$ cat config.mk
export PLATFORM = asap7
export DESIGN_NAME = sm_para_drv
export DESIGN_NICKNAME = d
export VERILOG_FILES = /design/src/rtl/sm_para_drv.sv
export SDC_FILE = /design/constraint.sdc
export NUM_CORES = 1
export LEC_CHECK = 0
export BUFFER_PORTS_ARGS = -buffer_cell BUFx2_ASAP7_75t_R
export CAP_MARGIN = 40
export CORE_MARGIN = 1
export CORE_UTILIZATION = 60
export CORNER = TC
export DETAILED_ROUTE_END_ITERATION = 10
export HOLD_SLACK_MARGIN = 15.0
export PLACE_DENSITY = 0.78
export SLEW_MARGIN = 20
export SYNTH_ARGS = -nofsm -noshare
export SYNTH_HDL_FRONTEND = slang
export SYNTH_SLANG_ARGS = --single-unit
$ cat constraint.sdc
# times in ps, capacitances in fF
create_clock -name clk -period 449 [get_ports clk]
set_clock_uncertainty 5 [all_clocks]
set_input_delay 0 -clock clk [delete_from_list [all_inputs] [get_ports clk]]
set_output_delay 0 -clock clk [all_outputs]
set_load 2 [all_outputs]
$ cat src/rtl/sm_para_drv.sv
// -----------------------------------------------------------------------------
// sm_para_drv -- in-system stimulus driver for the two-input control FSMs.
//
// A small table of {hold, i1, i2} entries is loaded while idle and then played
// into the FSM under test. Each entry is held for hold+1 cycles, and playback
// optionally wraps from the last entry back to entry 0. While playing, the
// FSM's err output is counted per cycle and rising edges of its o1 output are
// counted. Both counters saturate.
//
// Build option: define SM_PARA_DRV_ERR_ABORT_EN to make a sampled err abort
// playback through an ABORT state. This also adds the 'aborted' output.
//
// Ports:
//   clk        clock, everything on the rising edge
//   rst        synchronous active-high reset
//   load_we    table write strobe (honoured only in IDLE without start)
//   load_addr  table write address
//   load_data  entry = {hold[HOLD_W-1:0], i1, i2}
//   num_steps  entries to play (0..NSTEP), latched at start
//   loop_en    wrap to entry 0 after the last step, latched at start
//   start      begin playback (level, sampled in IDLE)
//   stop       abort playback (PLAY only)
//   o1/o2/err  FSM outputs being monitored
//   i1/i2      drive to the FSM inputs
//   busy       playback active
//   done       one-cycle pulse when playback ends
//   err_cnt    err-high cycles seen during playback (saturating)
//   o1_cnt     o1 rising edges seen during playback (saturating)
//   aborted    (SM_PARA_DRV_ERR_ABORT_EN only) last run ended on err
// -----------------------------------------------------------------------------
module sm_para_drv #(
  parameter int unsigned NSTEP  = 8,
  parameter int unsigned AW     = 3,
  parameter int unsigned HOLD_W = 4,
  parameter int unsigned CNT_W  = 8
) (
  input  logic              clk,
  input  logic              rst,
  input  logic              load_we,
  input  logic [AW-1:0]     load_addr,
  input  logic [HOLD_W+1:0] load_data,
  input  logic [AW:0]       num_steps,
  input  logic              loop_en,
  input  logic              start,
  input  logic              stop,
  input  logic              o1,
  input  logic              o2,
  input  logic              err,
  output logic              i1,
  output logic              i2,
`ifdef SM_PARA_DRV_ERR_ABORT_EN
  output logic              aborted,
`endif
  output logic              busy,
  output logic              done,
  output logic [CNT_W-1:0]  err_cnt,
  output logic [CNT_W-1:0]  o1_cnt
);

  localparam logic [1:0] S_IDLE  = 2'd0;
  localparam logic [1:0] S_PLAY  = 2'd1;
  localparam logic [1:0] S_FIN   = 2'd2;
`ifdef SM_PARA_DRV_ERR_ABORT_EN
  localparam logic [1:0] S_ABORT = 2'd3;
`endif

  localparam logic [AW:0] NUM_ONE = (AW+1)'(1);
  localparam logic [AW:0] NUM_MAX = (AW+1)'(NSTEP);

  // Step table: not reset, written only while idle.
  logic [HOLD_W+1:0] tbl_q [NSTEP];

  logic [1:0]        state_q, state_d;
  logic [AW-1:0]     step_q, step_d;
  logic [HOLD_W-1:0] hold_q, hold_d;
  logic [AW:0]       num_q, num_d;
  logic              loop_q, loop_d;
  logic              i1_q, i1_d;
  logic              i2_q, i2_d;
  logic              busy_q, busy_d;
  logic              done_q, done_d;
  logic [CNT_W-1:0]  err_cnt_q, err_cnt_d;
  logic [CNT_W-1:0]  o1_cnt_q, o1_cnt_d;
  logic              o1_prev_q, o1_prev_d;
  logic              o2_prev_q, o2_prev_d;
`ifdef SM_PARA_DRV_ERR_ABORT_EN
  logic              aborted_q, aborted_d;
`endif

  logic [AW:0]       num_clamped;
  logic              last_step;
  logic [AW-1:0]     step_nxt;
  logic [HOLD_W+1:0] first_entry;
  logic [HOLD_W+1:0] nxt_entry;
  logic              table_wr;

  // o2 history is kept for future edge checks and is not consumed yet.
  logic              unused_o2_hist;
  assign unused_o2_hist = o2_prev_q;

  // Counts above the table size would run past the last entry, so clamp them.
  assign num_clamped = (num_steps > NUM_MAX) ? NUM_MAX : num_steps;
  assign last_step   = ({1'b0, step_q} == (num_q - NUM_ONE));
  assign step_nxt    = (last_step) ? '0 : step_q + AW'(1);
  assign first_entry = tbl_q[0];
  assign nxt_entry   = tbl_q[step_nxt];
  assign table_wr    = load_we && !start && (state_q == S_IDLE);

  always_ff @(posedge clk) begin
    if (table_wr) begin
      tbl_q[load_addr] <= load_data;
    end
  end

  always_comb begin
    state_d   = state_q;
    step_d    = step_q;
    hold_d    = hold_q;
    num_d     = num_q;
    loop_d    = loop_q;
    i1_d      = 1'b0;
    i2_d      = 1'b0;
    busy_d    = 1'b0;
    done_d    = 1'b0;
    err_cnt_d = err_cnt_q;
    o1_cnt_d  = o1_cnt_q;
    o1_prev_d = o1;
    o2_prev_d = o2;
`ifdef SM_PARA_DRV_ERR_ABORT_EN
    aborted_d = aborted_q;
`endif

    case (state_q)
      S_IDLE: begin
        if (start) begin
          num_d     = num_clamped;
          loop_d    = loop_en;
          step_d    = '0;
          err_cnt_d = '0;
          o1_cnt_d  = '0;
          o1_prev_d = 1'b0;
          o2_prev_d = 1'b0;
`ifdef SM_PARA_DRV_ERR_ABORT_EN
          aborted_d = 1'b0;
`endif
          if (num_clamped == '0) begin
            state_d = S_FIN;
            done_d  = 1'b1;
            hold_d  = '0;
          end else begin
            state_d = S_PLAY;
            busy_d  = 1'b1;
            i1_d    = first_entry[1];
            i2_d    = first_entry[0];
            hold_d  = first_entry[HOLD_W+1:2];
          end
        end
      end

      S_PLAY: begin
        if (err && (err_cnt_q != '1)) begin
          err_cnt_d = err_cnt_q + CNT_W'(1);
        end
        if (o1 && !o1_prev_q && (o1_cnt_q != '1)) begin
          o1_cnt_d = o1_cnt_q + CNT_W'(1);
        end

        // Priority: stop, then (optionally) err abort, then hold/advance.
        if (stop) begin
          state_d = S_FIN;
          done_d  = 1'b1;
        end
`ifdef SM_PARA_DRV_ERR_ABORT_EN
        else if (err) begin
          state_d   = S_ABORT;
          done_d    = 1'b1;
          aborted_d = 1'b1;
        end
`endif
        else if (hold_q != '0) begin
          hold_d = hold_q - HOLD_W'(1);
          busy_d = 1'b1;
          i1_d   = i1_q;
          i2_d   = i2_q;
        end else if (last_step && !loop_q) begin
          state_d = S_FIN;
          done_d  = 1'b1;
        end else begin
          // Next entry is loaded on the same edge, so there is no gap cycle.
          step_d = step_nxt;
          busy_d = 1'b1;
          i1_d   = nxt_entry[1];
          i2_d   = nxt_entry[0];
          hold_d = nxt_entry[HOLD_W+1:2];
        end
      end

      S_FIN: begin
        state_d = S_IDLE;
      end

`ifdef SM_PARA_DRV_ERR_ABORT_EN
      S_ABORT: begin
        state_d = S_IDLE;
      end
`endif

      default: begin
        state_d = S_IDLE;
      end
    endcase
  end

  always_ff @(posedge clk) begin
    if (rst) begin
      state_q   <= S_IDLE;
      step_q    <= '0;
      hold_q    <= '0;
      num_q     <= '0;
      loop_q    <= 1'b0;
      i1_q      <= 1'b0;
      i2_q      <= 1'b0;
      busy_q    <= 1'b0;
      done_q    <= 1'b0;
      err_cnt_q <= '0;
      o1_cnt_q  <= '0;
      o1_prev_q <= 1'b0;
      o2_prev_q <= 1'b0;
`ifdef SM_PARA_DRV_ERR_ABORT_EN
      aborted_q <= 1'b0;
`endif
    end else begin
      state_q   <= state_d;
      step_q    <= step_d;
      hold_q    <= hold_d;
      num_q     <= num_d;
      loop_q    <= loop_d;
      i1_q      <= i1_d;
      i2_q      <= i2_d;
      busy_q    <= busy_d;
      done_q    <= done_d;
      err_cnt_q <= err_cnt_d;
      o1_cnt_q  <= o1_cnt_d;
      o1_prev_q <= o1_prev_d;
      o2_prev_q <= o2_prev_d;
`ifdef SM_PARA_DRV_ERR_ABORT_EN
      aborted_q <= aborted_d;
`endif
    end
  end

  assign i1      = i1_q;
  assign i2      = i2_q;
  assign busy    = busy_q;
  assign done    = done_q;
  assign err_cnt = err_cnt_q;
  assign o1_cnt  = o1_cnt_q;
`ifdef SM_PARA_DRV_ERR_ABORT_EN
  assign aborted = aborted_q;
`endif

endmodule

$ cat asap7_excerpts/config.mk
# From asap7/config.mk (excerpt)
# A value set with ?= is a default, which the design's own settings replace.
export DONT_USE_CELLS          = *x1p*_ASAP7* *xp*_ASAP7*
export DONT_USE_CELLS          += SDF* ICG*
export MIN_ROUTING_LAYER       ?= M2
export MIN_CLK_ROUTING_LAYER   ?= M4
export MAX_ROUTING_LAYER       ?= M7
$ cat asap7_excerpts/tech.lef
# From asap7/lef/asap7_tech_1x_201209.lef (excerpt)
LAYER M1
  TYPE ROUTING ;
  DIRECTION VERTICAL ;
  PITCH 0.036 ;
  WIDTH 0.018 ;
END M1
LAYER M2
  TYPE ROUTING ;
  DIRECTION HORIZONTAL ;
  WIDTH 0.018 ;
  PITCH 0.045 0.036 ;
END M2
LAYER M3
  TYPE ROUTING ;
  DIRECTION VERTICAL ;
  PITCH 0.036 ;
  WIDTH 0.018 ;
END M3
LAYER M4
  TYPE ROUTING ;
  DIRECTION HORIZONTAL ;
  PITCH 0.048 ;
  WIDTH 0.024 ;
END M4
LAYER M5
  TYPE ROUTING ;
  DIRECTION VERTICAL ;
  PITCH 0.048 ;
  WIDTH 0.024 ;
END M5
LAYER M6
  TYPE ROUTING ;
  DIRECTION HORIZONTAL ;
  PITCH 0.064 ;
  WIDTH 0.032 ;
END M6
LAYER M7
  TYPE ROUTING ;
  DIRECTION VERTICAL ;
  PITCH 0.064 ;
  WIDTH 0.032 ;
  TYPE ROUTING ;
  DIRECTION VERTICAL ;
END M7
# From asap7/lef/asap7sc7p5t_28_R_1x_220121a.lef (excerpt)
SITE asap7sc7p5t
  CLASS CORE ;
  SIZE 0.054 BY 0.270 ;
END asap7sc7p5t
$ cat asap7_excerpts/setRC.tcl
# From asap7/setRC.tcl (excerpt)
# Resistance in kohm and capacitance in fF, per um of wire. Final timing uses extracted values instead.
set_layer_rc -layer M2 -resistance 4.62311E-02 -capacitance 1.84542E-01
set_layer_rc -layer M3 -resistance 3.63251E-02 -capacitance 1.53955E-01
set_layer_rc -layer M4 -resistance 2.03083E-02 -capacitance 1.89434E-01
set_layer_rc -layer M5 -resistance 1.93005E-02 -capacitance 1.71593E-01
set_layer_rc -layer M6 -resistance 1.18619E-02 -capacitance 1.76146E-01
set_layer_rc -layer M7 -resistance 1.25311E-02 -capacitance 1.47030E-01
set_wire_rc -signal -resistance 3.23151E-02 -capacitance 1.73323E-01
set_wire_rc -clock -resistance 5.13971E-02 -capacitance 1.44549E-01
$ cat asap7_excerpts/cells.lib
/* Parts of the Liberty data used for synthesis and timing (excerpt, values as in the source).
   Cells: for some kinds of gate, the type with the most total area after synthesis. It also covers
   part of the worst setup path after synthesis. Delay tables are given for some arcs of that path,
   cut to the rows and columns near its slews and loads. Where several tables fit an arc's edges,
   the slowest sets its delay; tables that set no delay on this path are left out. Further tables
   are examples, with their first few index points only. Units and nominal conditions, the same in
   each file, are given once. Everything else is left out. */
/* asap7/lib/NLDM/asap7sc7p5t_AO_RVT_TT_nldm_211120.lib.gz */
library (asap7sc7p5t_AO_RVT_TT_nldm_211120) {
  delay_model : table_lookup;
  capacitive_load_unit (1,ff);
  leakage_power_unit : "1pW";
  time_unit : "1ps";
  voltage_unit : "1V";
  input_threshold_pct_fall : 50;
  input_threshold_pct_rise : 50;
  nom_temperature : 25;
  nom_voltage : 0.7;
  output_threshold_pct_fall : 50;
  output_threshold_pct_rise : 50;
  slew_lower_threshold_pct_fall : 10;
  slew_lower_threshold_pct_rise : 10;
  slew_upper_threshold_pct_fall : 90;
  slew_upper_threshold_pct_rise : 90;
  operating_conditions (PVT_0P7V_25C) {
    process : 1;
    temperature : 25;
    voltage : 0.7;
  }
  lu_table_template (delay_template_7x7_x1) {
    variable_1 : input_net_transition;
    variable_2 : total_output_net_capacitance;
  }
  cell (AO21x1_ASAP7_75t_R) {
    area : 0.08748;
    leakage_power () {
      value : 121.333;
    }
    pin (Y) {
      direction : output;
      function : "(A1 * A2) + (B)";
    }
    pin (A1) {
      direction : input;
      capacitance : 0.556025;
    }
    pin (A2) {
      direction : input;
      capacitance : 0.57002;
    }
    pin (B) {
      direction : input;
      capacitance : 0.570737;
    }
  }
  cell (AO21x2_ASAP7_75t_R) {
    area : 0.10206;
    pin (Y) {
      direction : output;
      function : "(A1 * A2) + (B)";
      timing () {
        related_pin : "B";
        timing_sense : positive_unate;
        timing_type : combinational;
        when : "(!A1 * A2)";
        cell_fall (delay_template_7x7_x1) {
          index_1 ("5, 10");
          index_2 ("1.44, 2.88");
          values ( \
            "25.3696, 28.8538", \
            "26.6295, 30.1124" \
          );
        }
      }
    }
    pin (A1) {
      direction : input;
      capacitance : 0.556339;
    }
    pin (A2) {
      direction : input;
      capacitance : 0.5718;
    }
    pin (B) {
      direction : input;
      capacitance : 0.572446;
    }
  }
}
/* asap7/lib/NLDM/asap7sc7p5t_INVBUF_RVT_TT_nldm_220122.lib.gz */
library (asap7sc7p5t_INVBUF_RVT_TT_nldm_211120) {
  lu_table_template (delay_template_7x7_x1) {
    variable_1 : input_net_transition;
    variable_2 : total_output_net_capacitance;
  }
  cell (BUFx3_ASAP7_75t_R) {
    area : 0.08748;
    pin (Y) {
      direction : output;
      function : "A";
      timing () {
        related_pin : "A";
        timing_sense : positive_unate;
        timing_type : combinational;
        cell_fall (delay_template_7x7_x1) {
          index_1 ("10, 20");
          index_2 ("5.76, 11.52");
          values ( \
            "24.3236, 30.9962", \
            "27.9728, 34.4761" \
          );
        }
      }
    }
    pin (A) {
      direction : input;
      capacitance : 0.62959;
    }
  }
}
/* asap7/lib/NLDM/asap7sc7p5t_OA_RVT_TT_nldm_211120.lib.gz */
library (asap7sc7p5t_OA_RVT_TT_nldm_211120) {
  lu_table_template (delay_template_7x7_x1) {
    variable_1 : input_net_transition;
    variable_2 : total_output_net_capacitance;
  }
  cell (OA21x2_ASAP7_75t_R) {
    area : 0.10206;
    leakage_power () {
      value : 177.822;
    }
    pin (Y) {
      direction : output;
      function : "(A1 * B) + (A2 * B)";
      timing () {
        related_pin : "B";
        timing_sense : positive_unate;
        timing_type : combinational;
        when : "(A1 * !A2)";
        cell_fall (delay_template_7x7_x1) {
          index_1 ("10, 20, 40");
          index_2 ("1.44, 2.88");
          values ( \
            "18.7101, 21.695", \
            "22.3075, 25.2924", \
            "28.3945, 31.4929" \
          );
        }
      }
    }
    pin (A1) {
      direction : input;
      capacitance : 0.554684;
    }
    pin (A2) {
      direction : input;
      capacitance : 0.584891;
    }
    pin (B) {
      direction : input;
      capacitance : 0.572654;
    }
  }
}
/* asap7/lib/NLDM/asap7sc7p5t_SEQ_RVT_TT_nldm_220123.lib */
library (asap7sc7p5t_SEQ_RVT_TT_nldm_220123) {
  power_lut_template (passive_power_template_7x1) {
    variable_1 : input_transition_time;
  }
  cell (DFFHQNx1_ASAP7_75t_R) {
    area : 0.2916;
    leakage_power () {
      value : 229.737;
    }
    pin (QN) {
      direction : output;
      function : "IQN";
    }
    pin (CLK) {
      direction : input;
      capacitance : 0.474736;
      internal_power () {
        when : "(!D * !QN)";
        fall_power (passive_power_template_7x1) {
          index_1 ("5, 10");
          values ( \
            "0.573837, 0.570405" \
          );
        }
      }
    }
    pin (D) {
      direction : input;
      capacitance : 0.558822;
    }
    ff (IQN,IQNN) {
      clocked_on : "CLK";
      next_state : "!D";
    }
  }
}
/* asap7/lib/NLDM/asap7sc7p5t_SIMPLE_RVT_TT_nldm_211120.lib.gz */
library (asap7sc7p5t_SIMPLE_RVT_TT_nldm_211120) {
  lu_table_template (delay_template_7x7_x1) {
    variable_1 : input_net_transition;
    variable_2 : total_output_net_capacitance;
  }
  cell (AND3x1_ASAP7_75t_R) {
    area : 0.08748;
    pin (Y) {
      direction : output;
      function : "(A * B * C)";
      timing () {
        related_pin : "C";
        timing_sense : positive_unate;
        timing_type : combinational;
        cell_fall (delay_template_7x7_x1) {
          index_1 ("20, 40");
          index_2 ("0.72, 1.44, 2.88");
          values ( \
            "20.4921, 23.1757, 28.1149", \
            "25.9776, 28.7748, 33.8401" \
          );
        }
      }
    }
    pin (A) {
      direction : input;
      capacitance : 0.589755;
    }
    pin (B) {
      direction : input;
      capacitance : 0.553015;
    }
    pin (C) {
      direction : input;
      capacitance : 0.55229;
    }
  }
  cell (NAND2x1_ASAP7_75t_R) {
    area : 0.08748;
    leakage_power () {
      value : 91.2355;
    }
    pin (Y) {
      direction : output;
      function : "(!A) + (!B)";
    }
    pin (A) {
      direction : input;
      capacitance : 0.990183;
    }
    pin (B) {
      direction : input;
      capacitance : 0.990331;
    }
  }
  cell (NOR2x1_ASAP7_75t_R) {
    area : 0.08748;
    leakage_power () {
      value : 82.0628;
    }
    pin (Y) {
      direction : output;
      function : "(!A * !B)";
    }
    pin (A) {
      direction : input;
      capacitance : 1.00136;
    }
    pin (B) {
      direction : input;
      capacitance : 1.01718;
    }
  }
  cell (XOR2x1_ASAP7_75t_R) {
    area : 0.17496;
    pin (Y) {
      direction : output;
      function : "(A * !B) + (!A * B)";
      timing () {
        related_pin : "B";
        timing_sense : positive_unate;
        timing_type : combinational;
        when : "!A";
        cell_fall (delay_template_7x7_x1) {
          index_1 ("10, 20");
          index_2 ("0.72, 1.44, 2.88, 5.76");
          values ( \
            "23.4832, 25.4951, 28.8014, 34.4746", \
            "26.6761, 28.7041, 32.0501, 37.5974" \
          );
        }
      }
    }
    pin (A) {
      direction : input;
      capacitance : 1.519;
    }
    pin (B) {
      direction : input;
      capacitance : 1.52258;
    }
  }
}
# ---- Cells and area after synthesis, for the excerpt's cell types
# cell count area_um2
set synth_cells_by_type {}
lappend synth_cells_by_type {DFFHQNx1 83 24.203}
lappend synth_cells_by_type {OA21x2 42 4.287}
lappend synth_cells_by_type {AO21x1 47 4.112}
lappend synth_cells_by_type {NAND2x1 47 4.112}
lappend synth_cells_by_type {NOR2x1 40 3.499}
lappend synth_cells_by_type {AND3x1 22 1.925}
lappend synth_cells_by_type {XOR2x1 1 0.175}
lappend synth_cells_by_type {AO21x2 1 0.102}
lappend synth_cells_by_type {BUFx3 1 0.087}
lappend synth_cells_by_type {{other types (24)} 192 18.167}
lappend synth_cells_by_type {total 476 60.667}

# ---- Cell delays on the worst setup path before layout
# OpenSTA, ideal clock, no wires.
dict set report synth_launch {
  path_type {flip-flop to flip-flop}
  launch_clk_at_ps 0.0
}
# cell pins edges input_transition_ps load_fF cell_delay_ps out_arrival_ps
set synth_path_arcs {}
lappend synth_path_arcs {DFFHQNx1 CLK->QN rise->fall 0.0 1.20 47.2 47.2}
lappend synth_path_arcs {BUFx6f A->Y fall->fall 22.9 6.02 24.5 71.7}
lappend synth_path_arcs {XOR2x1 B->Y fall->fall 11.8 1.55 26.3 98.0}
lappend synth_path_arcs {AND3x1 C->Y fall->fall 20.7 0.57 20.1 118.2}
lappend synth_path_arcs {AO21x2 B->Y fall->fall 8.2 1.82 27.1 145.3}
lappend synth_path_arcs {OA21x2 B->Y fall->fall 12.8 1.20 19.2 164.5}
lappend synth_path_arcs {BUFx6f A->Y fall->fall 11.2 7.07 21.2 185.7}
lappend synth_path_arcs {BUFx3 A->Y fall->fall 12.7 6.20 25.8 211.5}
lappend synth_path_arcs {OA21x2 A2->Y fall->fall 18.4 0.55 25.6 237.2}
lappend synth_path_arcs {OR3x1 B->Y fall->fall 8.6 0.46 27.0 264.1}
lappend synth_path_arcs {AO32x1 A3->Y fall->fall 10.2 0.96 32.5 296.6}
lappend synth_path_arcs {AOI21x1 A2->Y fall->rise 13.5 0.56 11.8 308.4}
dict set report synth_path_end {
  arrival_time_ps 308.4
  t_required_ps 423.3
  path_slack_ps 114.9
}

==> results.sh <==
export IMPL_run_status="finished, final reports clean"
export IMPL_yosys_most_used_dff="DFFHQNx1"
export IMPL_cts_buffers=9
export IMPL_rsz0062_at_grt="false"
export IMPL_drt_pass1_iterations=4
export IMPL_clock_power_share_pct=21.3
export IMPL_grt_overflow=0
export IMPL_cts_tree="done"
export IMPL_number_of_library_cell_types_mapped_by_synthesis=33
export IMPL_die_width_microns=12.1
export IMPL_number_of_global_route_vias_before_repair=4394
export IMPL_fin_nets=608
export IMPL_mappedNetlistArea_sq_um=60.7
export IMPL_viasPerCell=7.02
export IMPL_wl_m3_microns=608
export IMPL_yosysSeqAreaShare_pct=39.9
export IMPL_power_per_cell_area_nw_per_um2=9280
export IMPL_wl_per_cell_microns=1.83
export IMPL_p_sw_mw=0.190
export IMPL_worstPathMaxFanout=19
export IMPL_part_of_the_total_power_dissipated_in_combinational_logic_pct=28.1
export IMPL_largest_net_degree_at_the_start_of_global_routing=20
export IMPL_timing_setup_tns_ps=0
export IMPL_synthesis_warnings=1
export IMPL_swShare_pct=28.5
export IMPL_worst_setup_hold_path_clk_slew_ps=39
export IMPL_report_final_setup_viol=0
export IMPL_grt_first_pass_wirelength_mm=2.00
export IMPL_gp_routability_congestion=0.560
export IMPL_worst_endpoint_arrival_ps=470
export IMPL_route_vias_total=4654
export IMPL_wl_m2_microns=480
export IMPL_achievable_frequency_mhz=2390
export IMPL_max_cap_violations=0
export IMPL_timing_critical_path_from_type="flip-flop"
export IMPL_drv_slew=0
export IMPL_synthArstFlopShare_pct=0
export IMPL_synth_avg_cell_area_sq_um=0.127
export IMPL_timing_final_crit_period_ps=419
export IMPL_worst_endpoint_required_ps=501
export IMPL_dp_hpwl_microns=806
export IMPL_fin_hold_ws_ps=18.7
export IMPL_synth_area_top_cells="DFFHQNx1 (40%), OA21x2 (7.1%), AO21x1 (6.8%)"
export IMPL_ant_nets=0
export IMPL_placementRows=36
export IMPL_number_of_inserted_diodes=0
export IMPL_synth_top_cell_area_share_pct=39.9
export IMPL_worst_pin_slew_ps=146
export IMPL_power_sequential_fraction_pct=50.5
export IMPL_finalHoldViolCount=0
export IMPL_routed_wl_m4_microns=99
export IMPL_final_cells=663
export IMPL_maximum_vdd_drop_v=0.00316
export IMPL_most_common_layout_cells="BUFx2 (131), DFFHQNx1 (83), NAND2x1 (47), AO21x1 (47), OA21x2 (42)"
export IMPL_syn_instance_count=476
export IMPL_slew_headroom_pct=54.3
export IMPL_io_pins=42
export IMPL_placedInstanceArea_sq_um=63.9
export IMPL_place_port_buffers=40
export IMPL_leakage_nw=62.9
export IMPL_syn2layout_area_growth_pct=18.0
export IMPL_htree_num_levels=3
export IMPL_post_cts_setup_buffer_count=0
export IMPL_flop_and_latch_count_out_of_synthesis=83
export IMPL_setup_worst_path_end_class="flip-flop"
export IMPL_postSynthNetCount=498
export IMPL_gr_usage_all_layers_pct=10.3
export IMPL_drc=0
export IMPL_drtIter0Drc=107
export IMPL_clock_sink_count=83
export IMPL_cts_root_to_sink_buffers=2
export IMPL_clock_tree_root_cell="BUFx2"
export IMPL_holdCritPathClass="in -> reg"
export IMPL_number_of_placed_instances_with_taps_included=567
export IMPL_final_cell_area_sq_um=71.6
export IMPL_yosysTopAreaCell="DFFHQNx1"
export IMPL_final_common_cell="BUFx2"
export IMPL_design_die_area_sq_um=145
export IMPL_internal_power_mw=0.475
export IMPL_die_y_microns=12.1
export IMPL_drt_wl_total_mm=1.22
export IMPL_coreArea_sq_um=97.1
export IMPL_initial_utilization_pct=62.5
export IMPL_critPathKind="reg -> reg"
export IMPL_layout_worst_path_cycle_share_pct=93.2
export IMPL_final_layout_size_suffix_gt1_share_pct=39.6
export IMPL_clk_latency_ps=67
-- area by class of cell --
type / count / area [sq um]
repair buffers: 122 / 8.92
clock buffers: 14 / 1.65
inverters: 42 / 1.87
fillers: 506 / 25.5
clock inverters: 2 / 0.146
multi-input cells: 328 / 32.7
flip-flops and latches: 83 / 24.2
well taps: 72 / 2.10
-- sequential cells by signal (all words and copies together) (netlist names) --
register and count:
err_cnt 8, done 1, tbl_q 48, o1_cnt 8
loop_q 1, i2 1, busy 1, hold_q 4
num_q 4, step_q 3, i1 1, state_q 2
o1_prev_q 1
-- synthesized netlist by cell type, types with 4 or more instances --
cell type and number:
AO21x1 47, NAND2x1 47, AO32x1 5, OR3x1 22, AND3x1 22, AND2x2 11
AO221x1 4, XNOR2x2 5, OA21x2 42, INVx1 41, OR2x2 10, BUFx2 19
NOR2x1 40, DFFHQNx1 83, AOI21x1 11, OA211x2 15, OAI21x1 5, OR4x1 17
OA22x2 7
-- power by group through the flow --
| stage | logic [mW] | registers, mW | clock network (mW) |
|---|---|---|---|
| after floorplan | 0.152 | 0.339 | 0 |
| after global placement | 0.164 | 0.345 | 0 |
| after detailed placement | 0.166 | 0.345 | 0 |
| after CTS | 0.185 | 0.335 | 0.142 |
| after global routing | 0.196 | 0.338 | 0.149 |
| final | 0.187 | 0.336 | 0.142 |
-- stage by stage --
step / power, mW / util, % / setup WS [ps]
after floorplan: 0.491 / - / 115
after global placement: 0.510 / 65.9 / 65.1
after detailed placement: 0.511 / 65.9 / 59.5
after CTS: 0.662 / 73.6 / 36.7
after global routing: 0.683 / 73.7 / 21.5
final: 0.664 / 73.7 / 30.3
-- worst max-delay path, cell delays in order, from the launching register on --
cell      delay, ps
DFFHQNx1         96
INVx3            32
AND3x1           28
OA211x2          30
OA21x2           52
NOR2x2           35
OA211x2          40
OR5x1            51
AOI21x1          13
BUFx2            22
-- final timing paths --
path,slack [ps],cells after the start,startpoint,endpoint
setup / recovery,30,9,step_q[2],hold_q[2]
hold / removal,19,6,num_steps[2],done
setup reg to reg,30,9,step_q[2],hold_q[2]
hold reg to reg,50,1,err_cnt[7],err_cnt[7]
-- metal layers --
metal	GRT usage, %	share of wire, %	vias to the layer above
M6	0	0	0
M4	1.76	8.1	33
M1	-	-	1877
M5	3.11	2.2	0
M7	0	0	-
M2	23.8	39	2481
M3	21.3	50	263
-- logic make-up after synthesis --
family                 Yosys count  share of synthesized area (%)
AND/OR/NAND/NOR                178                           26.6
AO/OA/AOI/OAI                  143                           25.5
flip-flops                      83                           39.9
buffers and inverters           65                           6.22
XOR/XNOR                         7                           1.87
-- timing repair --
action | 4_1_cts | 5_1_grt
hold buffers | 78 | 2
gates resized for setup | 0 | 0
hold endpoints to repair | 79 | 2
Power figures use the tool's default switching activity.
